Note: the PDK is modified. The flow below ran on ASAP7 with modified .lib files, in which the cells' delays, pin capacitances and power were randomly rescaled. The results are therefore not those of the original ASAP7. The other PDK files (.lef, .gds, wire RC) are unchanged.

[config.mk]
export PLATFORM = asap7
export DESIGN_NAME = multicycle_ctrl
export DESIGN_NICKNAME = d
export VERILOG_FILES = /design/src/rtl/mips_pkg.sv /design/src/rtl/mc_outdec.sv /design/src/rtl/multicycle_ctrl.sv
export SDC_FILE = /design/constraint.sdc
export NUM_CORES = 1
export LEC_CHECK = 0
export BC_NLDM_LIB_FILES = /design/modified/asap7sc7p5t_AO_RVT_FF_nldm_211120.lib /design/modified/asap7sc7p5t_INVBUF_RVT_FF_nldm_220122.lib /design/modified/asap7sc7p5t_OA_RVT_FF_nldm_211120.lib /design/modified/asap7sc7p5t_SIMPLE_RVT_FF_nldm_211120.lib /design/modified/asap7sc7p5t_SEQ_RVT_FF_nldm_220123.lib
export BUFFER_PORTS_ARGS = -buffer_cell BUFx3_ASAP7_75t_R
export CAP_MARGIN = 5
export CORE_AREA = 1 1 7.6 7.8
export CORNER = BC
export CTS_CLUSTER_DIAMETER = 15
export DETAILED_ROUTE_END_ITERATION = 12
export DIE_AREA = 0 0 8.6 8.8
export GPL_ROUTABILITY_DRIVEN = 0
export PLACE_DENSITY = 0.63
export SKIP_CTS_REPAIR_TIMING = 1
export SLEW_MARGIN = 20
export SYNTH_ARGS = -nofsm -noshare
export SYNTH_HDL_FRONTEND = slang
export SYNTH_SLANG_ARGS = --single-unit
[constraint.sdc]
# times in ps, capacitances in fF
create_clock -name clock -period 175 [get_ports clock]
set_input_delay 26.25 -clock clock [delete_from_list [all_inputs] [get_ports clock]]
set_output_delay 26.25 -clock clock [all_outputs]
set_load 2 [all_outputs]
[src/rtl/mips_pkg.sv]
// Shared encodings for the MIPS multicycle controller: FSM states, opcodes and
// the control bundle that the output decoder drives.
package mips_pkg;

  typedef enum logic [3:0] {
    S_FETCH  = 4'd0,
    S_DECODE = 4'd1,
    S_MEMADR = 4'd2,
    S_MEMRD  = 4'd3,
    S_MEMWB  = 4'd4,
    S_MEMWR  = 4'd5,
    S_EXEC   = 4'd6,
    S_RWB    = 4'd7,
    S_IEXEC  = 4'd8,
    S_IWB    = 4'd9,
    S_BRANCH = 4'd10,
    S_JUMP   = 4'd11,
    S_HALT   = 4'd12
  } state_t;

  localparam logic [5:0] OP_RTYPE = 6'b000000;
  localparam logic [5:0] OP_J     = 6'b000010;
  localparam logic [5:0] OP_BEQ   = 6'b000100;
  localparam logic [5:0] OP_BNE   = 6'b000101;
  localparam logic [5:0] OP_ADDI  = 6'b001000;
  localparam logic [5:0] OP_LW    = 6'b100011;
  localparam logic [5:0] OP_SW    = 6'b101011;

  typedef struct packed {
    logic       pc_write;
    logic       pc_write_cond;
    logic       branch_ne;
    logic       iord;
    logic       mem_read;
    logic       mem_write;
    logic       ir_write;
    logic       mem_to_reg;
    logic       reg_dst;
    logic       reg_write;
    logic       alu_src_a;
    logic [1:0] alu_op;
    logic [1:0] alu_src_b;
    logic [1:0] pc_source;
    logic       halted;
  } ctrl_t;

endpackage

[src/rtl/mc_outdec.sv]
// Combinational state-to-control decode; outputs are Moore except the
// FETCH IRWrite/PCWrite strobes, which follow mem_ready in the same cycle.
module mc_outdec
  import mips_pkg::*;
(
  input  state_t i_state,
  input  logic   i_mem_ready,
  input  logic   i_is_bne,
  output ctrl_t  o_ctrl
);

  always_comb begin
    o_ctrl = '0;
    case (i_state)
      S_FETCH: begin
        o_ctrl.mem_read  = 1'b1;
        o_ctrl.alu_src_b = 2'b01;
        o_ctrl.ir_write  = i_mem_ready;
        o_ctrl.pc_write  = i_mem_ready;
      end
      S_DECODE: begin
        o_ctrl.alu_src_b = 2'b11;
      end
      S_MEMADR: begin
        o_ctrl.alu_src_a = 1'b1;
        o_ctrl.alu_src_b = 2'b10;
      end
      S_MEMRD: begin
        o_ctrl.mem_read = 1'b1;
        o_ctrl.iord     = 1'b1;
      end
      S_MEMWB: begin
        o_ctrl.reg_write  = 1'b1;
        o_ctrl.mem_to_reg = 1'b1;
      end
      S_MEMWR: begin
        o_ctrl.mem_write = 1'b1;
        o_ctrl.iord      = 1'b1;
      end
      S_EXEC: begin
        o_ctrl.alu_src_a = 1'b1;
        o_ctrl.alu_op    = 2'b10;
      end
      S_RWB: begin
        o_ctrl.reg_write = 1'b1;
        o_ctrl.reg_dst   = 1'b1;
      end
      S_IEXEC: begin
        o_ctrl.alu_src_a = 1'b1;
        o_ctrl.alu_src_b = 2'b10;
      end
      S_IWB: begin
        o_ctrl.reg_write = 1'b1;
      end
      S_BRANCH: begin
        o_ctrl.alu_src_a     = 1'b1;
        o_ctrl.alu_op        = 2'b01;
        o_ctrl.pc_write_cond = 1'b1;
        o_ctrl.pc_source     = 2'b01;
        o_ctrl.branch_ne     = i_is_bne;
      end
      S_JUMP: begin
        o_ctrl.pc_write  = 1'b1;
        o_ctrl.pc_source = 2'b10;
      end
      S_HALT: begin
        o_ctrl.halted = 1'b1;
      end
      default: o_ctrl = '0;
    endcase
  end

endmodule

[src/rtl/multicycle_ctrl.sv]
// MIPS multicycle control FSM: one state per cycle, MEMRD/MEMWR/FETCH stall
// until mem_ready; opcode is captured in DECODE and held for later states.
module multicycle_ctrl
  import mips_pkg::*;
#(
  parameter int HALT_ON_ILLEGAL = 1
) (
  input  logic       clock,
  input  logic       reset,
  input  logic [5:0] opcode,
  input  logic       mem_ready,
  output logic       PCWrite,
  output logic       PCWriteCond,
  output logic       BranchNe,
  output logic       IorD,
  output logic       MemRead,
  output logic       MemWrite,
  output logic       IRWrite,
  output logic       MemtoReg,
  output logic       RegDst,
  output logic       RegWrite,
  output logic       ALUSrcA,
  output logic [1:0] ALUOp,
  output logic [1:0] ALUSrcB,
  output logic [1:0] PCSource,
  output logic [3:0] state,
  output logic       halted
);

  state_t     r_state;
  state_t     w_next_state;
  logic [5:0] r_opcode;
  ctrl_t      w_ctrl;

  always_ff @(posedge clock) begin
    if (reset) begin
      r_state  <= S_FETCH;
      r_opcode <= OP_RTYPE;
    end else begin
      r_state <= w_next_state;
      if (r_state == S_DECODE) begin
        r_opcode <= opcode;
      end
    end
  end

  always_comb begin
    w_next_state = r_state;
    case (r_state)
      S_FETCH:  w_next_state = mem_ready ? S_DECODE : S_FETCH;
      S_DECODE: begin
        case (opcode)
          OP_LW, OP_SW:   w_next_state = S_MEMADR;
          OP_RTYPE:       w_next_state = S_EXEC;
          OP_ADDI:        w_next_state = S_IEXEC;
          OP_BEQ, OP_BNE: w_next_state = S_BRANCH;
          OP_J:           w_next_state = S_JUMP;
          default:        w_next_state = (HALT_ON_ILLEGAL != 0) ? S_HALT : S_FETCH;
        endcase
      end
      // r_opcode already holds the DECODE-cycle opcode here
      S_MEMADR: w_next_state = (r_opcode == OP_SW) ? S_MEMWR : S_MEMRD;
      S_MEMRD:  w_next_state = mem_ready ? S_MEMWB : S_MEMRD;
      S_MEMWB:  w_next_state = S_FETCH;
      S_MEMWR:  w_next_state = mem_ready ? S_FETCH : S_MEMWR;
      S_EXEC:   w_next_state = S_RWB;
      S_RWB:    w_next_state = S_FETCH;
      S_IEXEC:  w_next_state = S_IWB;
      S_IWB:    w_next_state = S_FETCH;
      S_BRANCH: w_next_state = S_FETCH;
      S_JUMP:   w_next_state = S_FETCH;
      S_HALT:   w_next_state = S_HALT;
      default:  w_next_state = S_FETCH;
    endcase
  end

  mc_outdec u_outdec (
    .i_state     (r_state),
    .i_mem_ready (mem_ready),
    .i_is_bne    (r_opcode == OP_BNE),
    .o_ctrl      (w_ctrl)
  );

  // Architectural write strobes are suppressed while reset is held so a
  // stale state cannot commit anything during the reset cycle.
  assign PCWrite     = w_ctrl.pc_write  & ~reset;
  assign IRWrite     = w_ctrl.ir_write  & ~reset;
  assign MemWrite    = w_ctrl.mem_write & ~reset;
  assign RegWrite    = w_ctrl.reg_write & ~reset;
  assign PCWriteCond = w_ctrl.pc_write_cond;
  assign BranchNe    = w_ctrl.branch_ne;
  assign IorD        = w_ctrl.iord;
  assign MemRead     = w_ctrl.mem_read;
  assign MemtoReg    = w_ctrl.mem_to_reg;
  assign RegDst      = w_ctrl.reg_dst;
  assign ALUSrcA     = w_ctrl.alu_src_a;
  assign ALUOp       = w_ctrl.alu_op;
  assign ALUSrcB     = w_ctrl.alu_src_b;
  assign PCSource    = w_ctrl.pc_source;
  assign halted      = w_ctrl.halted;
  assign state       = r_state;

endmodule

[asap7_excerpts/config.mk]
# Excerpt of asap7/config.mk
# A value set with ?= is a default, which the design's own settings replace.
export DONT_USE_CELLS          = *x1p*_ASAP7* *xp*_ASAP7*
export DONT_USE_CELLS          += SDF* ICG*
export PLACE_DENSITY ?= 0.60
export MIN_ROUTING_LAYER       ?= M2
export MIN_CLK_ROUTING_LAYER   ?= M4
export MAX_ROUTING_LAYER       ?= M7
[asap7_excerpts/tech.lef]
# Excerpt of asap7/lef/asap7_tech_1x_201209.lef
LAYER M1
  TYPE ROUTING ;
  DIRECTION VERTICAL ;
  PITCH 0.036 ;
  WIDTH 0.018 ;
END M1
LAYER M2
  TYPE ROUTING ;
  DIRECTION HORIZONTAL ;
  WIDTH 0.018 ;
  PITCH 0.045 0.036 ;
END M2
LAYER M3
  TYPE ROUTING ;
  DIRECTION VERTICAL ;
  PITCH 0.036 ;
  WIDTH 0.018 ;
END M3
LAYER M4
  TYPE ROUTING ;
  DIRECTION HORIZONTAL ;
  PITCH 0.048 ;
  WIDTH 0.024 ;
END M4
LAYER M5
  TYPE ROUTING ;
  DIRECTION VERTICAL ;
  PITCH 0.048 ;
  WIDTH 0.024 ;
END M5
LAYER M6
  TYPE ROUTING ;
  DIRECTION HORIZONTAL ;
  PITCH 0.064 ;
  WIDTH 0.032 ;
END M6
LAYER M7
  TYPE ROUTING ;
  DIRECTION VERTICAL ;
  PITCH 0.064 ;
  WIDTH 0.032 ;
  TYPE ROUTING ;
  DIRECTION VERTICAL ;
END M7
# Excerpt of asap7/lef/asap7sc7p5t_28_R_1x_220121a.lef
SITE asap7sc7p5t
  CLASS CORE ;
  SIZE 0.054 BY 0.270 ;
END asap7sc7p5t
[asap7_excerpts/setRC.tcl]
# Excerpt of asap7/setRC.tcl
# Resistance in kohm and capacitance in fF, per um of wire. Final timing uses extracted values instead.
set_layer_rc -layer M2 -resistance 4.62311E-02 -capacitance 1.84542E-01
set_layer_rc -layer M3 -resistance 3.63251E-02 -capacitance 1.53955E-01
set_layer_rc -layer M4 -resistance 2.03083E-02 -capacitance 1.89434E-01
set_layer_rc -layer M5 -resistance 1.93005E-02 -capacitance 1.71593E-01
set_layer_rc -layer M6 -resistance 1.18619E-02 -capacitance 1.76146E-01
set_layer_rc -layer M7 -resistance 1.25311E-02 -capacitance 1.47030E-01
set_wire_rc -signal -resistance 3.23151E-02 -capacitance 1.73323E-01
set_wire_rc -clock -resistance 5.13971E-02 -capacitance 1.44549E-01
[asap7_excerpts/modified/cells.lib]
/* modified .lib (not the original values) */
/* Excerpt of the modified library that the flow read. It holds, for a selection of cell families,
   the type with the most total area after synthesis of run 1. Some cells of the worst setup path
   after layout of run 1 are included. Some of that path's arcs have their delay table, with only
   the index points near the path's slews and loads. The other tables are samples, cut to their
   first index points. All files have the units and conditions of the first. Other cells, attributes
   and tables are omitted. */
/* /design/modified/asap7sc7p5t_AO_RVT_FF_nldm_211120.lib (modified) */
library (asap7sc7p5t_AO_RVT_FF_nldm_211120) {
  delay_model : table_lookup;
  capacitive_load_unit (1,ff);
  leakage_power_unit : "1pW";
  time_unit : "1ps";
  voltage_unit : "1V";
  nom_voltage : 0.77;
  lu_table_template (delay_template_7x7_x1) {
    variable_1 : input_net_transition;
    variable_2 : total_output_net_capacitance;
  }
  power_lut_template (power_template_7x7_x1) {
    variable_1 : input_transition_time;
    variable_2 : total_output_net_capacitance;
  }
  cell (AO21x1_ASAP7_75t_R) {
    area : 0.08748;
    leakage_power () {
      value : 30.3456;
    }
    pin (Y) {
      direction : output;
      function : "(A1 * A2) + (B)";
      max_capacitance : 46.08;
      timing () {
        related_pin : "A1";
        timing_sense : positive_unate;
        timing_type : combinational;
        cell_rise (delay_template_7x7_x1) {
          index_1 ("5, 10");
          index_2 ("0.72, 1.44, 2.88");
          values ( \
            "8.85996, 10.4944, 13.422", \
            "9.49082, 11.128, 14.0517" \
          );
        }
      }
      internal_power () {
        related_pin : "B";
        when : "(!A1 * !A2)";
        rise_power (power_template_7x7_x1) {
          index_1 ("5, 10");
          index_2 ("0.72, 1.44");
          values ( \
            "0.0996504, 0.104338", \
            "0.0948656, 0.0987232" \
          );
        }
      }
    }
    pin (A1) {
      direction : input;
      capacitance : 0.719209;
    }
    pin (A2) {
      direction : input;
      capacitance : 0.735641;
    }
    pin (B) {
      direction : input;
      capacitance : 0.735977;
    }
  }
}
/* /design/modified/asap7sc7p5t_INVBUF_RVT_FF_nldm_220122.lib (modified) */
library (asap7sc7p5t_INVBUF_RVT_FF_nldm_211120) {
  lu_table_template (delay_template_7x7_x1) {
    variable_1 : input_net_transition;
    variable_2 : total_output_net_capacitance;
  }
  cell (BUFx2_ASAP7_75t_R) {
    area : 0.0729;
    leakage_power () {
      value : 53.9267;
    }
    pin (Y) {
      direction : output;
      function : "A";
      max_capacitance : 92.16;
    }
    pin (A) {
      direction : input;
      capacitance : 0.565501;
    }
  }
  cell (BUFx6f_ASAP7_75t_R) {
    area : 0.1458;
    pin (Y) {
      direction : output;
      function : "A";
      max_capacitance : 184.32;
      timing () {
        related_pin : "A";
        timing_sense : positive_unate;
        timing_type : combinational;
        cell_fall (delay_template_7x7_x1) {
          index_1 ("5, 10, 20, 40, 80");
          index_2 ("2.88, 5.76, 11.52");
          values ( \
            "12.3618, 14.0906, 16.9957", \
            "14.167, 15.8831, 18.8097", \
            "17.427, 19.1698, 22.0427", \
            "22.106, 23.9454, 26.9516", \
            "28.6691, 30.6693, 33.9023" \
          );
        }
      }
    }
    pin (A) {
      direction : input;
      capacitance : 1.3065;
    }
  }
  cell (INVx1_ASAP7_75t_R) {
    area : 0.04374;
    leakage_power () {
      value : 20.222;
    }
    pin (Y) {
      direction : output;
      function : "!A";
      max_capacitance : 46.08;
      timing () {
        related_pin : "A";
        timing_sense : negative_unate;
        timing_type : combinational;
        cell_rise (delay_template_7x7_x1) {
          index_1 ("5, 10, 20");
          index_2 ("0.72, 1.44, 2.88");
          values ( \
            "6.43508, 8.88193, 13.6732", \
            "8.26634, 10.9655, 15.7353", \
            "10.8579, 14.4433, 20.0929" \
          );
        }
      }
    }
    pin (A) {
      direction : input;
      capacitance : 0.758925;
    }
  }
}
/* /design/modified/asap7sc7p5t_OA_RVT_FF_nldm_211120.lib (modified) */
library (asap7sc7p5t_OA_RVT_FF_nldm_211120) {
  lu_table_template (delay_template_7x7_x1) {
    variable_1 : input_net_transition;
    variable_2 : total_output_net_capacitance;
  }
  cell (OA211x2_ASAP7_75t_R) {
    area : 0.11664;
    leakage_power () {
      value : 64.8233;
    }
    pin (Y) {
      direction : output;
      function : "(A1 * B * C) + (A2 * B * C)";
      max_capacitance : 92.16;
      timing () {
        related_pin : "A1";
        timing_sense : positive_unate;
        timing_type : combinational;
        cell_fall (delay_template_7x7_x1) {
          index_1 ("5, 10, 20");
          index_2 ("1.44, 2.88, 5.76");
          values ( \
            "27.9303, 31.4105, 37.0922", \
            "29.2275, 32.7246, 38.4019", \
            "31.9216, 35.3976, 41.0595" \
          );
        }
      }
    }
    pin (A1) {
      direction : input;
      capacitance : 0.579048;
    }
    pin (A2) {
      direction : input;
      capacitance : 0.610348;
    }
    pin (B) {
      direction : input;
      capacitance : 0.467608;
    }
    pin (C) {
      direction : input;
      capacitance : 0.478569;
    }
  }
}
/* /design/modified/asap7sc7p5t_SIMPLE_RVT_FF_nldm_211120.lib (modified) */
library (asap7sc7p5t_SIMPLE_RVT_FF_nldm_250407) {
  lu_table_template (delay_template_7x7) {
    variable_1 : input_net_transition;
    variable_2 : total_output_net_capacitance;
  }
  power_lut_template (power_template_7x7) {
    variable_1 : input_transition_time;
    variable_2 : total_output_net_capacitance;
  }
  cell (AND2x2_ASAP7_75t_R) {
    area : 0.08748;
    cell_leakage_power : 51.1781;
    leakage_power () {
      value : 51.1781;
    }
    pin (Y) {
      direction : output;
      function : "(A * B)";
      max_capacitance : 92.16;
      internal_power () {
        related_pin : "B";
        rise_power (power_template_7x7) {
          index_1 ("5, 10");
          index_2 ("1.44, 2.88, 5.76");
          values ( \
            "0.796914, 0.823526, 0.84914", \
            "0.784864, 0.808125, 0.836331" \
          );
        }
      }
    }
    pin (A) {
      direction : input;
      capacitance : 0.503319;
    }
    pin (B) {
      direction : input;
      capacitance : 0.51354;
    }
  }
  cell (AND2x4_ASAP7_75t_R) {
    area : 0.1458;
    pin (Y) {
      direction : output;
      function : "(A * B)";
      max_capacitance : 184.32;
      timing () {
        related_pin : "B";
        timing_sense : positive_unate;
        timing_type : combinational;
        cell_fall (delay_template_7x7) {
          index_1 ("5, 10, 20");
          index_2 ("2.88, 5.76, 11.52");
          values ( \
            "16.2257, 18.913, 23.5085", \
            "18.2215, 20.9043, 25.5074", \
            "22.0042, 24.6867, 29.3107" \
          );
        }
      }
    }
    pin (A) {
      direction : input;
      capacitance : 1.00418;
    }
    pin (B) {
      direction : input;
      capacitance : 0.967697;
    }
  }
  cell (NAND2x1_ASAP7_75t_R) {
    area : 0.08748;
    cell_leakage_power : 48.195;
    leakage_power () {
      value : 48.195;
    }
    pin (Y) {
      direction : output;
      function : "(!A) + (!B)";
      max_capacitance : 46.08;
      timing () {
        related_pin : "A";
        timing_sense : negative_unate;
        timing_type : combinational;
        cell_rise (delay_template_7x7) {
          index_1 ("5, 10");
          index_2 ("0.72, 1.44, 2.88");
          values ( \
            "5.50601, 6.92761, 9.691", \
            "6.66973, 8.09982, 10.882" \
          );
        }
      }
    }
    pin (A) {
      direction : input;
      capacitance : 1.08977;
    }
    pin (B) {
      direction : input;
      capacitance : 1.09136;
    }
  }
  cell (NOR2x1_ASAP7_75t_R) {
    area : 0.08748;
    cell_leakage_power : 25.6888;
    leakage_power () {
      value : 25.6888;
    }
    pin (Y) {
      direction : output;
      function : "(!A * !B)";
      max_capacitance : 46.08;
      timing () {
        related_pin : "A";
        timing_sense : negative_unate;
        timing_type : combinational;
        cell_rise (delay_template_7x7) {
          index_1 ("5, 10");
          index_2 ("0.72, 1.44, 2.88");
          values ( \
            "8.51189, 10.8817, 15.5169", \
            "10.0408, 12.4863, 17.1446" \
          );
        }
      }
    }
    pin (A) {
      direction : input;
      capacitance : 1.19838;
    }
    pin (B) {
      direction : input;
      capacitance : 1.21461;
    }
  }
  cell (OR4x1_ASAP7_75t_R) {
    area : 0.10206;
    cell_leakage_power : 23.2186;
    leakage_power () {
      value : 23.2186;
    }
    pin (Y) {
      direction : output;
      function : "(A) + (B) + (C) + (D)";
      max_capacitance : 46.08;
      timing () {
        related_pin : "A";
        timing_sense : positive_unate;
        timing_type : combinational;
        cell_rise (delay_template_7x7) {
          index_1 ("5, 10, 20");
          index_2 ("0.72, 1.44, 2.88");
          values ( \
            "9.46495, 11.4192, 15.0843", \
            "10.8173, 12.7739, 16.4497", \
            "12.6815, 14.6772, 18.3842" \
          );
        }
      }
    }
    pin (A) {
      direction : input;
      capacitance : 0.801455;
    }
    pin (B) {
      direction : input;
      capacitance : 0.748647;
    }
    pin (C) {
      direction : input;
      capacitance : 0.747047;
    }
    pin (D) {
      direction : input;
      capacitance : 0.76914;
    }
  }
  cell (XOR2x2_ASAP7_75t_R) {
    area : 0.16038;
    cell_leakage_power : 78.86;
    leakage_power () {
      value : 78.86;
    }
    pin (Y) {
      direction : output;
      function : "(A * !B) + (!A * B)";
      max_capacitance : 92.16;
      timing () {
        related_pin : "A";
        timing_sense : non_unate;
        timing_type : combinational;
        cell_rise (delay_template_7x7) {
          index_1 ("5, 10");
          index_2 ("1.44, 2.88");
          values ( \
            "21.5932, 24.0099", \
            "22.9649, 25.3854" \
          );
        }
      }
    }
    pin (A) {
      direction : input;
      capacitance : 0.866369;
    }
    pin (B) {
      direction : input;
      capacitance : 0.941114;
    }
  }
}
/* /design/modified/asap7sc7p5t_SEQ_RVT_FF_nldm_220123.lib (modified) */
library (asap7sc7p5t_SEQ_RVT_FF_nldm_220123) {
  lu_table_template (delay_template_7x7) {
    variable_1 : input_net_transition;
    variable_2 : total_output_net_capacitance;
  }
  power_lut_template (passive_power_template_7x1) {
    variable_1 : input_transition_time;
  }
  cell (DFFHQNx1_ASAP7_75t_R) {
    area : 0.2916;
    leakage_power () {
      value : 64.8001;
    }
    pin (QN) {
      direction : output;
      function : "IQN";
      max_capacitance : 46.08;
    }
    pin (CLK) {
      direction : input;
      capacitance : 0.662953;
      internal_power () {
        when : "(!D * !QN)";
        fall_power (passive_power_template_7x1) {
          index_1 ("5, 10");
          values ( \
            "0.759136, 0.753008" \
          );
        }
      }
    }
    pin (D) {
      direction : input;
      capacitance : 0.789114;
    }
    ff (IQN,IQNN) {
      clocked_on : "CLK";
      next_state : "!D";
    }
  }
  cell (DFFHQNx2_ASAP7_75t_R) {
    area : 0.30618;
    pin (QN) {
      direction : output;
      function : "IQN";
      max_capacitance : 92.16;
      timing () {
        related_pin : "CLK";
        timing_sense : non_unate;
        timing_type : rising_edge;
        cell_fall (delay_template_7x7) {
          index_1 ("10, 20");
          index_2 ("5.76, 11.52");
          values ( \
            "65.0765, 77.3146", \
            "68.4925, 80.7314" \
          );
        }
      }
    }
    pin (CLK) {
      direction : input;
      capacitance : 0.662888;
    }
    pin (D) {
      direction : input;
      capacitance : 0.789372;
    }
    ff (IQN,IQNN) {
      clocked_on : "CLK";
      next_state : "!D";
    }
  }
}
Results with the modified .lib:
======== Yosys cells after proc, flatten, opt, wreduce, memory -nomap -nowiden ========
Index checks and enable logic that the tools add are counted.
word-level totals
  register bits after elaboration ......... 10
  memories kept ........................... 0
  latch bits .............................. 0
  output and inout port bits .............. 22
  logic and storage cells ................. 56
  bits in read-only memories .............. 0
  memory bits (writable) .................. 0
operators by class
  equality and inequality tests ........... 20
  add/subtract/negate cells ............... 0
  shift operators ......................... 0
  div/mod/pow operators ................... 0
  reductions and logical operators ........ 9
  bitwise gates (word level) .............. 5
  multipliers ............................. 0
  muxes and demuxes ....................... 20
  order comparisons ....................... 0
operators with widths
  cell                                                              number
  4-bit one-hot mux with 8 select lines                             1
  4-bit == test (second input constant)                             5
  4-bit one-hot mux with 5 select lines                             1
  6-bit by 3-bit == test with 1-bit output (second input constant)  3
  6-bit == test (second input constant)                             3
  4-bit by 3-bit == test with 1-bit output (second input constant)  4
  1-bit 2-to-1 mux                                                  10
  2-bit OR reduction                                                5
  3-bit 2-to-1 mux                                                  3
  4-bit by 2-bit == test with 1-bit output (second input constant)  2
  2-bit one-hot mux with 2 select lines                             2
  6-bit by 2-bit == test with 1-bit output (second input constant)  1
  6-bit by 4-bit == test with 1-bit output (second input constant)  1
  6-bit zero test                                                   1
  2-bit one-hot mux with 3 select lines                             1
  1-bit bitwise AND                                                 4
  4-bit by 1-bit == test with 1-bit output (second input constant)  1
  4-bit zero test                                                   1
  4-bit OR reduction                                                1
  3-bit OR reduction                                                1
  2-bit 2-to-1 mux                                                  1
  1-bit one-hot mux with 2 select lines                             1
  1-bit NOT                                                         1

======== Depth between registers and ports, before layout ========
Gate-level depths: netlist of run 1.
  depth in word-level cells ............... 4
  depth in mapped cells ................... 6
  depth with buffers taken out ............ 5

======== Hierarchy ========
A second synthesis of run 1 with hierarchy kept.
unflattened totals
  cell total of the unflattened synthesis .. 130
  area total of the unflattened synthesis .. 14.347 µm²
modules (own cells, without submodules)
  module           instances  cells each  area an instance (µm²)  sequential area each (µm²)
  multicycle_ctrl  1          92          10.673                  2.916
  mc_outdec        1          38          3.674                   0.000

======== Least setup slack after synthesis of run 1 ========
OpenSTA, ideal clock, no wires.
  path kind ............................... flip-flop to output port
  start ................................... register r_state[1] (netlist: state[1])
  end ..................................... output port BranchNe
  data arrival time ....................... 161.9 ps
  stages on the path, launching flop included .. 5
  path slack .............................. -13.1 ps
  data required time ...................... 148.8 ps
  cells stage by stage .................... DFFHQNx1 INVx1 AND2x2 AND2x4 AND4x1
between the ends
  cells in the longest elaborated chain, start to end .. 2
RTL lines
  what                    line                   text
  from (decl)             multicycle_ctrl.sv:30  state_t r_state;
  from (signal assigned)  multicycle_ctrl.sv:40  r_state <= w_next_state;
  4-bit == test           mc_outdec.sv:14        case (i_state)
  2-bit 2-to-1 mux        mc_outdec.sv:14
  to (decl)               multicycle_ctrl.sv:14  output logic BranchNe,
Every way passes these cells.

======== Final worst setup path of run 1 ========
  start ................................... register r_state[1] (netlist: state[1])
  end ..................................... output port MemRead
between the ends
  cells in the longest elaborated chain, start to end .. 3
  elaborated cells on any way between the ends .. 4
RTL lines
  what                                                                         line                   text
  4-bit by 2-bit == test with 1-bit output or 4-bit zero test (tied branches)  mc_outdec.sv:14
  2-bit OR reduction (no line) *                                               --
  1-bit 2-to-1 mux *                                                           mc_outdec.sv:14
  to (decl)                                                                    multicycle_ctrl.sv:16  output logic MemRead,
Every way passes the cells marked *; elsewhere a longest branch is shown, timed or not.

======== Cells and area after synthesis of run 1, for the excerpt's cell types ========
instances and area
  cell              number  area (µm²)
  DFFHQNx1          10      2.916
  AO21x1            14      1.225
  AND2x2            13      1.137
  OA211x2           7       0.816
  NOR2x1            7       0.612
  AND2x4            4       0.583
  INVx1             11      0.481
  NAND2x1           5       0.437
  OR4x1             4       0.408
  BUFx2             5       0.364
  BUFx6f            2       0.292
  XOR2x2            1       0.160
  other types (16)  33      3.572
  total             116     13.005

======== Worst setup path after layout of run 1, arc by arc ========
Loads are pin plus wire capacitance. Wire resistance can move a delay away from a plain table lookup.
launch
  path kind ............................... flip-flop to output port
  launch clock arrival .................... 32.4 ps
arc by arc
  cell      pins       edge in and out  input wire delay (ps)  slew at the input (ps)  load (fF)  cell delay (ps)
  DFFHQNx2  CLK to QN  rise to fall     0.0                    19.3                    8.16       73.1
  BUFx6f    A to Y     fall to fall     0.5                    45.0                    4.73       24.0
  BUFx6f    A to Y     fall to fall     0.3                    9.6                     3.10       14.1
  AND2x4    B to Y     fall to fall     0.2                    6.4                     0.63       14.7
  OA211x2   A1 to Y    fall to fall     0.0                    5.4                     0.73       26.3
  BUFx3     A to Y     fall to fall     0.1                    11.6                    2.20       16.0
at the end point
  data arrival time ....................... 201.9 ps
  data required time ...................... 148.8 ps
  path slack .............................. -53.1 ps

Results with the modified .lib:
==> summary.md, run 1 <==
| Metric | Value |
|---|---|
| Status | finished with violations |
| Failing checks | setup timing |
| Critical path arrival | approximately 200 ps |
| Clk pin slew, worst setup/hold paths | slightly below 20 ps |
| DRT Wirelength | 358 um |
| DR WL/cell | between 1.5 and 2 um |
| First-pass GRT wire length | slightly above 500 um |
| Startpoint types | flop |
| Max Root-Sink Buffers | 2 |
| 1st-iter DRT viols | slightly below 50 |
| Static leakage | between 10 and 15 nW |
| NetSw | about 0.35 mW |
| Hold Path Class | in -> reg |
| Area Growth Syn to Fin | 70.74% |
| Vias in the first global route | ~1100 |
| Share of cells above drive strength 1 | 0.6339 |
| Area leader, netlist | DFFHQNx1 |
| Period utilization | 1.304 |
| Critical path data required time | around 150 ps |
| Clock share of power | 0.107 |
| Via Count | ~1300 |
| DP Wirelength | 273.6 um |
| #FFs+latches synth | 10 |
| Die width | 8.600 um |
| Die Span Y | roughly 8.8 um |
| Syn_nets | around 130 |
| TritonCTS sink count | 10 |
| Slack of the critical path | -53.14 ps |
| Clk_skew | 2.244 ps |
| Synth cell count leaders | AO21x1, AND2x2, AND3x1, INVx1, DFFHQNx1 |
| Post-synth top area share | 0.2242 |
| Core Footprint | roughly 42 sq um |
| RR Endpoint | state[0] |
| Root buffer cell | BUFx2 |
| Crit Path Max Fanout | 8 |
| Ports | 31 |
| Final hold vios | 0 |
| Unrepaired setup endpoints after global routing | true |
| Vias per cell | roughly 5.7 |
| Final setup vio count | 31 |
| GRT overflow | 0 |
| Largest net degree at the start of global routing | 11 |
| Hold_sp | reset |
| DR DRC count | 0 |
| Internal power | around 0.74 mW |
| PortBufs | 30 |
| Synth warn | 1 |
| Syn Inst Count | ~120 |
| Sw frac | 0.3217 |
| Initial Util | 0.3072 |
| End of the worst hold path | r_opcode[4] |
| Part of the power in registers | 0.167 |
| Worst hold slack | 6.827 ps |
| Reg2reg path depth | 6 |
| Worst Hold Depth | 3 |
| Async SR Flop Fraction | 0 |
| Setup TNS Final | -924.9 ps |
| Tmin final | around 230 ps |
| Synth cell types | 28 |
| # H-tree levels | 1 |
| Die footprint | between 70 and 80 sq um |
| Cell Rows | 24 |
| FMAX | roughly 4.4 GHz |
| Register area share after synthesis | 0.2242 |
| Routed Antenna Nets | 0 |
| Total CTS buffers | 3 |
| Avg Cell Area, Syn | about 0.11 sq um |
| Worst Max-Slew Pin Slew | slightly above 60 ps |
| Final Slew Violations | 0 |
| Synthesized area | 13.01 sq um |
| Pwr dens | 48840 nW/um^2 |
| DR pass1 iterations | 4 |
| Worst-skew pair later-pin latency | between 30 and 40 ps |
| RR Startpoint | state[1] |
| Slew HR | 0.8055 |
| Max-Cap Viols | 0 |
| GRT Overall Usage | 0.05375 |
| VDD IR max | 9.471 mV |
| Predominant post-synthesis flop cell | DFFHQNx1 |
| Main area contributors after synthesis | DFFHQNx1, AO21x1, AND2x2 |
| Worst setup EP type | output port |
| FF-to-FF setup slack | -26 ps |
| TritonCTS clock tree | built |
| Logic pwr share | 0.726 |
| Final non-filler cell total | 231 |
| # diodes | 0 |
| # nets final | approximately 190 |
| CP Class | reg -> out |
| Top-count cell post-synth | AO21x1 |
| Dpl cells | 215 |
==> cell type report <==
class | count | area (sq um)
clock buffer | 4 | 0.4520
fill | 211 | 20.14
tap | 48 | 1.400
sequential | 10 | 2.945
multi-input combinational | 85 | 9.419
timing repair buffer | 70 | 7.275
inverter | 14 | 0.7144
==> per-stage QoR <==
| stage | instance area [sq um] | power, mW | utilization | setup slack [ps] |
|---|---|---|---|---|
| 3_3_place_gp | 19.32 | 0.8244 | 0.4563 | -14.81 |
| 2_1_floorplan | 13.34 | 0.5982 | - | -5.933 |
| 5_1_grt | 22.21 | 1.114 | 0.5244 | -57.21 |
| 6_report | 22.21 | 1.085 | 0.5244 | -53.14 |
| 4_1_cts | 19.77 | 0.9430 | 0.4669 | -55.67 |
| 3_5_place_dp | 19.32 | 0.8288 | 0.4563 | -16.18 |
==> metal layers <==
| layer | wire length [um] | global-route usage | up-vias |
|---|---|---|---|
| M1 | - | - | 540 |
| M2 | 130 | 0.1090 | 690 |
| M3 | 182 | 0.1118 | 66 |
| M4 | 22 | 0.01126 | 22 |
| M5 | 21 | 0.02816 | 0 |
| M6 | 0 | 0 | 0 |
| M7 | 0 | 0 | - |
==> cells in the final DEF, fill, tap and decap left out, types with 7 or more instances in the layout <==
cell type  synthesis  routed
NOR2x1             7       7
AO21x1            14      14
INVx1             11       9
BUFx6f             2      20
AND3x1            11       9
BUFx3              0      49
AND2x4             4      10
DFFHQNx1          10       8
OA211x2            7       7
AND2x2            13       7
==> worst max-delay path by stage <==
stage	slack [ps]	end	start
floorplan	-6	RegWrite	state[1]
global placement	-15	MemRead	state[1]
detailed placement	-16	MemRead	state[1]
CTS	-56	MemRead	state[1]
global route	-57	MemRead	state[1]
finish	-53	MemRead	state[1]
==> sequential cells by signal (all words and copies together) (netlist names) <==
register and count:
state 4, r_opcode 6
==> critical path: stages (launching register included) <==
cell and delay [ps]:
DFFHQNx2 73, BUFx6f 24, BUFx6f 14, AND2x4 15, OA211x2 26, BUFx3 16
==> power groups by stage <==
stage / clock network (mW) / logic (mW) / registers (mW)
floorplan: 0 / 0.413 / 0.185
global placement: 0 / 0.640 / 0.184
detailed placement: 0 / 0.644 / 0.185
CTS: 0.117 / 0.646 / 0.181
global route: 0.120 / 0.811 / 0.183
finish: 0.116 / 0.787 / 0.181
==> kinds of logic after synthesis <==
family | share of synthesized area
compound gates | 0.2668
xor+xnor | 0.01233
flops | 0.2242
buf+inv | 0.1121
simple gates | 0.3845
Note: power is estimated with default switching activity, not from simulation.
==> run 2, diff against run 1 <==
--- a/config.mk
+++ b/config.mk
@@ -8,15 +8,17 @@
 export BC_NLDM_LIB_FILES = /design/modified/asap7sc7p5t_AO_RVT_FF_nldm_211120.lib /design/modified/asap7sc7p5t_INVBUF_RVT_FF_nldm_220122.lib /design/modified/asap7sc7p5t_OA_RVT_FF_nldm_211120.lib /design/modified/asap7sc7p5t_SIMPLE_RVT_FF_nldm_211120.lib /design/modified/asap7sc7p5t_SEQ_RVT_FF_nldm_220123.lib
 export BUFFER_PORTS_ARGS = -buffer_cell BUFx3_ASAP7_75t_R
 export CAP_MARGIN = 5
-export CORE_AREA = 1 1 7.6 7.8
+export CORE_AREA = 1 1 8 8.2
 export CORNER = BC
 export CTS_CLUSTER_DIAMETER = 15
 export DETAILED_ROUTE_END_ITERATION = 12
-export DIE_AREA = 0 0 8.6 8.8
+export DIE_AREA = 0 0 9 9.2
 export GPL_ROUTABILITY_DRIVEN = 0
-export PLACE_DENSITY = 0.63
+export PLACE_DENSITY = 0.61
 export SKIP_CTS_REPAIR_TIMING = 1
 export SLEW_MARGIN = 20
 export SYNTH_ARGS = -nofsm -noshare
 export SYNTH_HDL_FRONTEND = slang
+export SYNTH_HIERARCHICAL = 1
+export SYNTH_MINIMUM_KEEP_SIZE = 0
 export SYNTH_SLANG_ARGS = --single-unit
Results with the modified .lib:
==> summary.md, run 2 <==
| Metric | Value |
|---|---|
| NetSw | 0.3723 mW |
| Initial Util | 0.2934 |
| Tmin final | about 230 ps |
| DR DRC count | 0 |
| Startpoint types | flop |
| DR WL/cell | 1.385 um |
| DRT Wirelength | between 300 and 400 um |
| Main area contributors after synthesis | DFFHQNx1, AND3x1, OA211x2 |
| Final Slew Violations | 0 |
| Worst hold slack | 9.622 ps |
| Area leader, netlist | DFFHQNx1 |
| Ports | 31 |
| CP Class | reg -> out |
| # nets final | slightly above 200 |
| Failing checks | setup timing |
| Unrepaired setup endpoints after global routing | true |
| Vias in the first global route | 1266 |
| Worst Hold Depth | 3 |
| DP Wirelength | between 200 and 300 um |
| Post-synth top area share | 0.2033 |
| Power Total | between 1 and 1.5 mW |
| Syn Inst Count | 130 |
| Total CTS buffers | 3 |
| Sw frac | 0.3322 |
| Part of the power in registers | 0.160 |
| Most frequent cells in the layout | BUFx3, BUFx6f, AND3x1 |
| #FFs+latches synth | 10 |
| Vias per cell | 5.566 |
| Via Count | 1358 |
| Synth warn | 33 |
| 1st-iter DRT viols | 5 |
| Status | finished with violations |
| Die width | roughly 9 um |
| Clk_skew | 2.296 ps |
| Cell Rows | 26 |
| WL M3 | roughly 170 um |
| FMAX | 4.406 GHz |
| Pwr dens | between 40000 and 50000 nW/um^2 |
| GRT Overall Usage | 0.05021 |
| Routed Antenna Nets | 0 |
| Worst setup EP type | output port |
| PortBufs | 30 |
| Synth cell types | 35 |
| Share of cells above drive strength 1 | 0.6198 |
| Slowest cell on the critical path | DFFHQNx1 |
| Slack of the critical path | -51.94 ps |
| Syn_nets | ~140 |
| Synthesized area | about 14 sq um |
| Wl on M2 | ~130 um |
| # H-tree levels | 1 |
| Worst-skew pair later-pin latency | 32 ps |
| Internal power | approximately 0.75 mW |
| Crit Path Max Fanout | 5 |
| Biggest register | r_opcode |
| First-pass GRT wire length | approximately 550 um |
| VDD IR max | 8.120 mV |
| TritonCTS sink count | 10 |
| DR pass1 iterations | 2 |
| Critical path arrival | 201 ps |
| Period utilization | 1.297 |
| Critical path data required time | 149 ps |
| Slowest stage delay, CP | between 60 and 70 ps |
| Clock share of power | 0.101 |
| CP cell instances | INVx4, AND2x4, AND3x2, OR3x2, AND2x2, BUFx3 |
| Hold Path Class | in -> reg |
| Static leakage | about 10 nW |
| Top Layer Used | M5 |
| Clk pin slew, worst setup/hold paths | 19 ps |
| Max-Cap Viols | 0 |
| Avg Cell Area, Syn | around 0.11 sq um |
| Core Footprint | around 49 sq um |
| Async SR Flop Fraction | 0 |
| Largest net degree at the start of global routing | 12 |
| Register area share after synthesis | 0.2033 |
| # diodes | 0 |
| Design area | around 23 sq um |
| Final hold vios | 0 |
| Commonest non-fill, non-tap cell in the layout | BUFx3 |
| Logic pwr share | 0.739 |
| GRT overflow | 0 |
| Reg2reg path depth | 7 |
| Synth cell count leaders | AND3x1, INVx1, AO21x1, DFFHQNx1 |
| Slew HR | 0.7974 |
| Max Root-Sink Buffers | 2 |
| Final setup vio count | 30 |
| TritonCTS clock tree | built |
| Die Span Y | roughly 9 um |
| Area after detailed placement | around 20 sq um |
| Top-count cell post-synth | AND3x1 |
| Die footprint | about 83 sq um |
| Worst Max-Slew Pin Slew | between 60 and 70 ps |
| Number of flip-flops in the largest register | 6 |
| Root buffer cell | BUFx2 |
| Predominant post-synthesis flop cell | DFFHQNx1 |
| Area Growth Syn to Fin | 58.43% |
| Routed length on M4 | between 20 and 25 um |
-- run 2: stage by stage --
step           instances  setup slack [ps]    util  setup TNS (ps)
3_3_place_gp         229            -16.01  0.4171          -202.5
4_1_cts              233            -57.16  0.4264          -845.1
6_report             244            -51.94  0.4648          -876.2
2_1_floorplan        130            -24.29       -          -99.62
5_1_grt              244            -57.77  0.4648           -1037
3_5_place_dp         229            -18.02  0.4171          -234.5
-- run 2: routing by layer --
| metal | vias up | global-route usage |
|---|---|---|
| M1 | 581 | - |
| M2 | 707 | 0.1106 |
| M3 | 61 | 0.1006 |
| M4 | 9 | 0.01224 |
| M5 | 0 | 0.01982 |
| M6 | 0 | 0 |
| M7 | - | 0 |
-- run 2: cell type report --
type                    count  area [sq um]
inverters                  18         1.021
well taps                  52         1.516
flip-flops and latches     10         2.916
multi-input cells          92         10.02
repair buffers             68         6.809
clock buffers               4        0.4520
fillers                   252         26.17
-- run 2: path summary, 6_finish.rpt --
kind | start | end | slack, ps
hold / removal | opcode[4] | r_opcode[4] | 10
setup / recovery | state[0] | RegWrite | -52
setup reg to reg | state[0] | state[1] | -22
hold reg to reg | r_opcode[4] | r_opcode[4] | 60
-- run 2: worst max-delay path: cells and delay by family, from the launching register on --
| family | cells | cell delay [ps] |
|---|---|---|
| DFF | 1 | 61 |
| buffers and inverters | 2 | 31 |
| and+or+nand+nor | 4 | 76 |
-- run 2: power by group through the flow --
| stage | sequential [mW] | clock, mW | combinational, mW |
|---|---|---|---|
| after global routing | 0.180 | 0.117 | 0.854 |
| after CTS | 0.179 | 0.115 | 0.721 |
| after floorplan | 0.175 | 0 | 0.491 |
| final | 0.179 | 0.113 | 0.828 |
| after global placement | 0.183 | 0 | 0.714 |
| after detailed placement | 0.183 | 0 | 0.719 |
-- run 2: cell families (layout without fill, tap and decap cells) --
kind of cell	Yosys count	in the layout	share of synthesized area
AO/OA/AOI/OAI	33	33	0.2459
AND/OR/NAND/NOR	55	56	0.3791
XOR/XNOR	3	3	0.03354
flip-flops	10	10	0.2033
buffers and inverters	29	90	0.1382
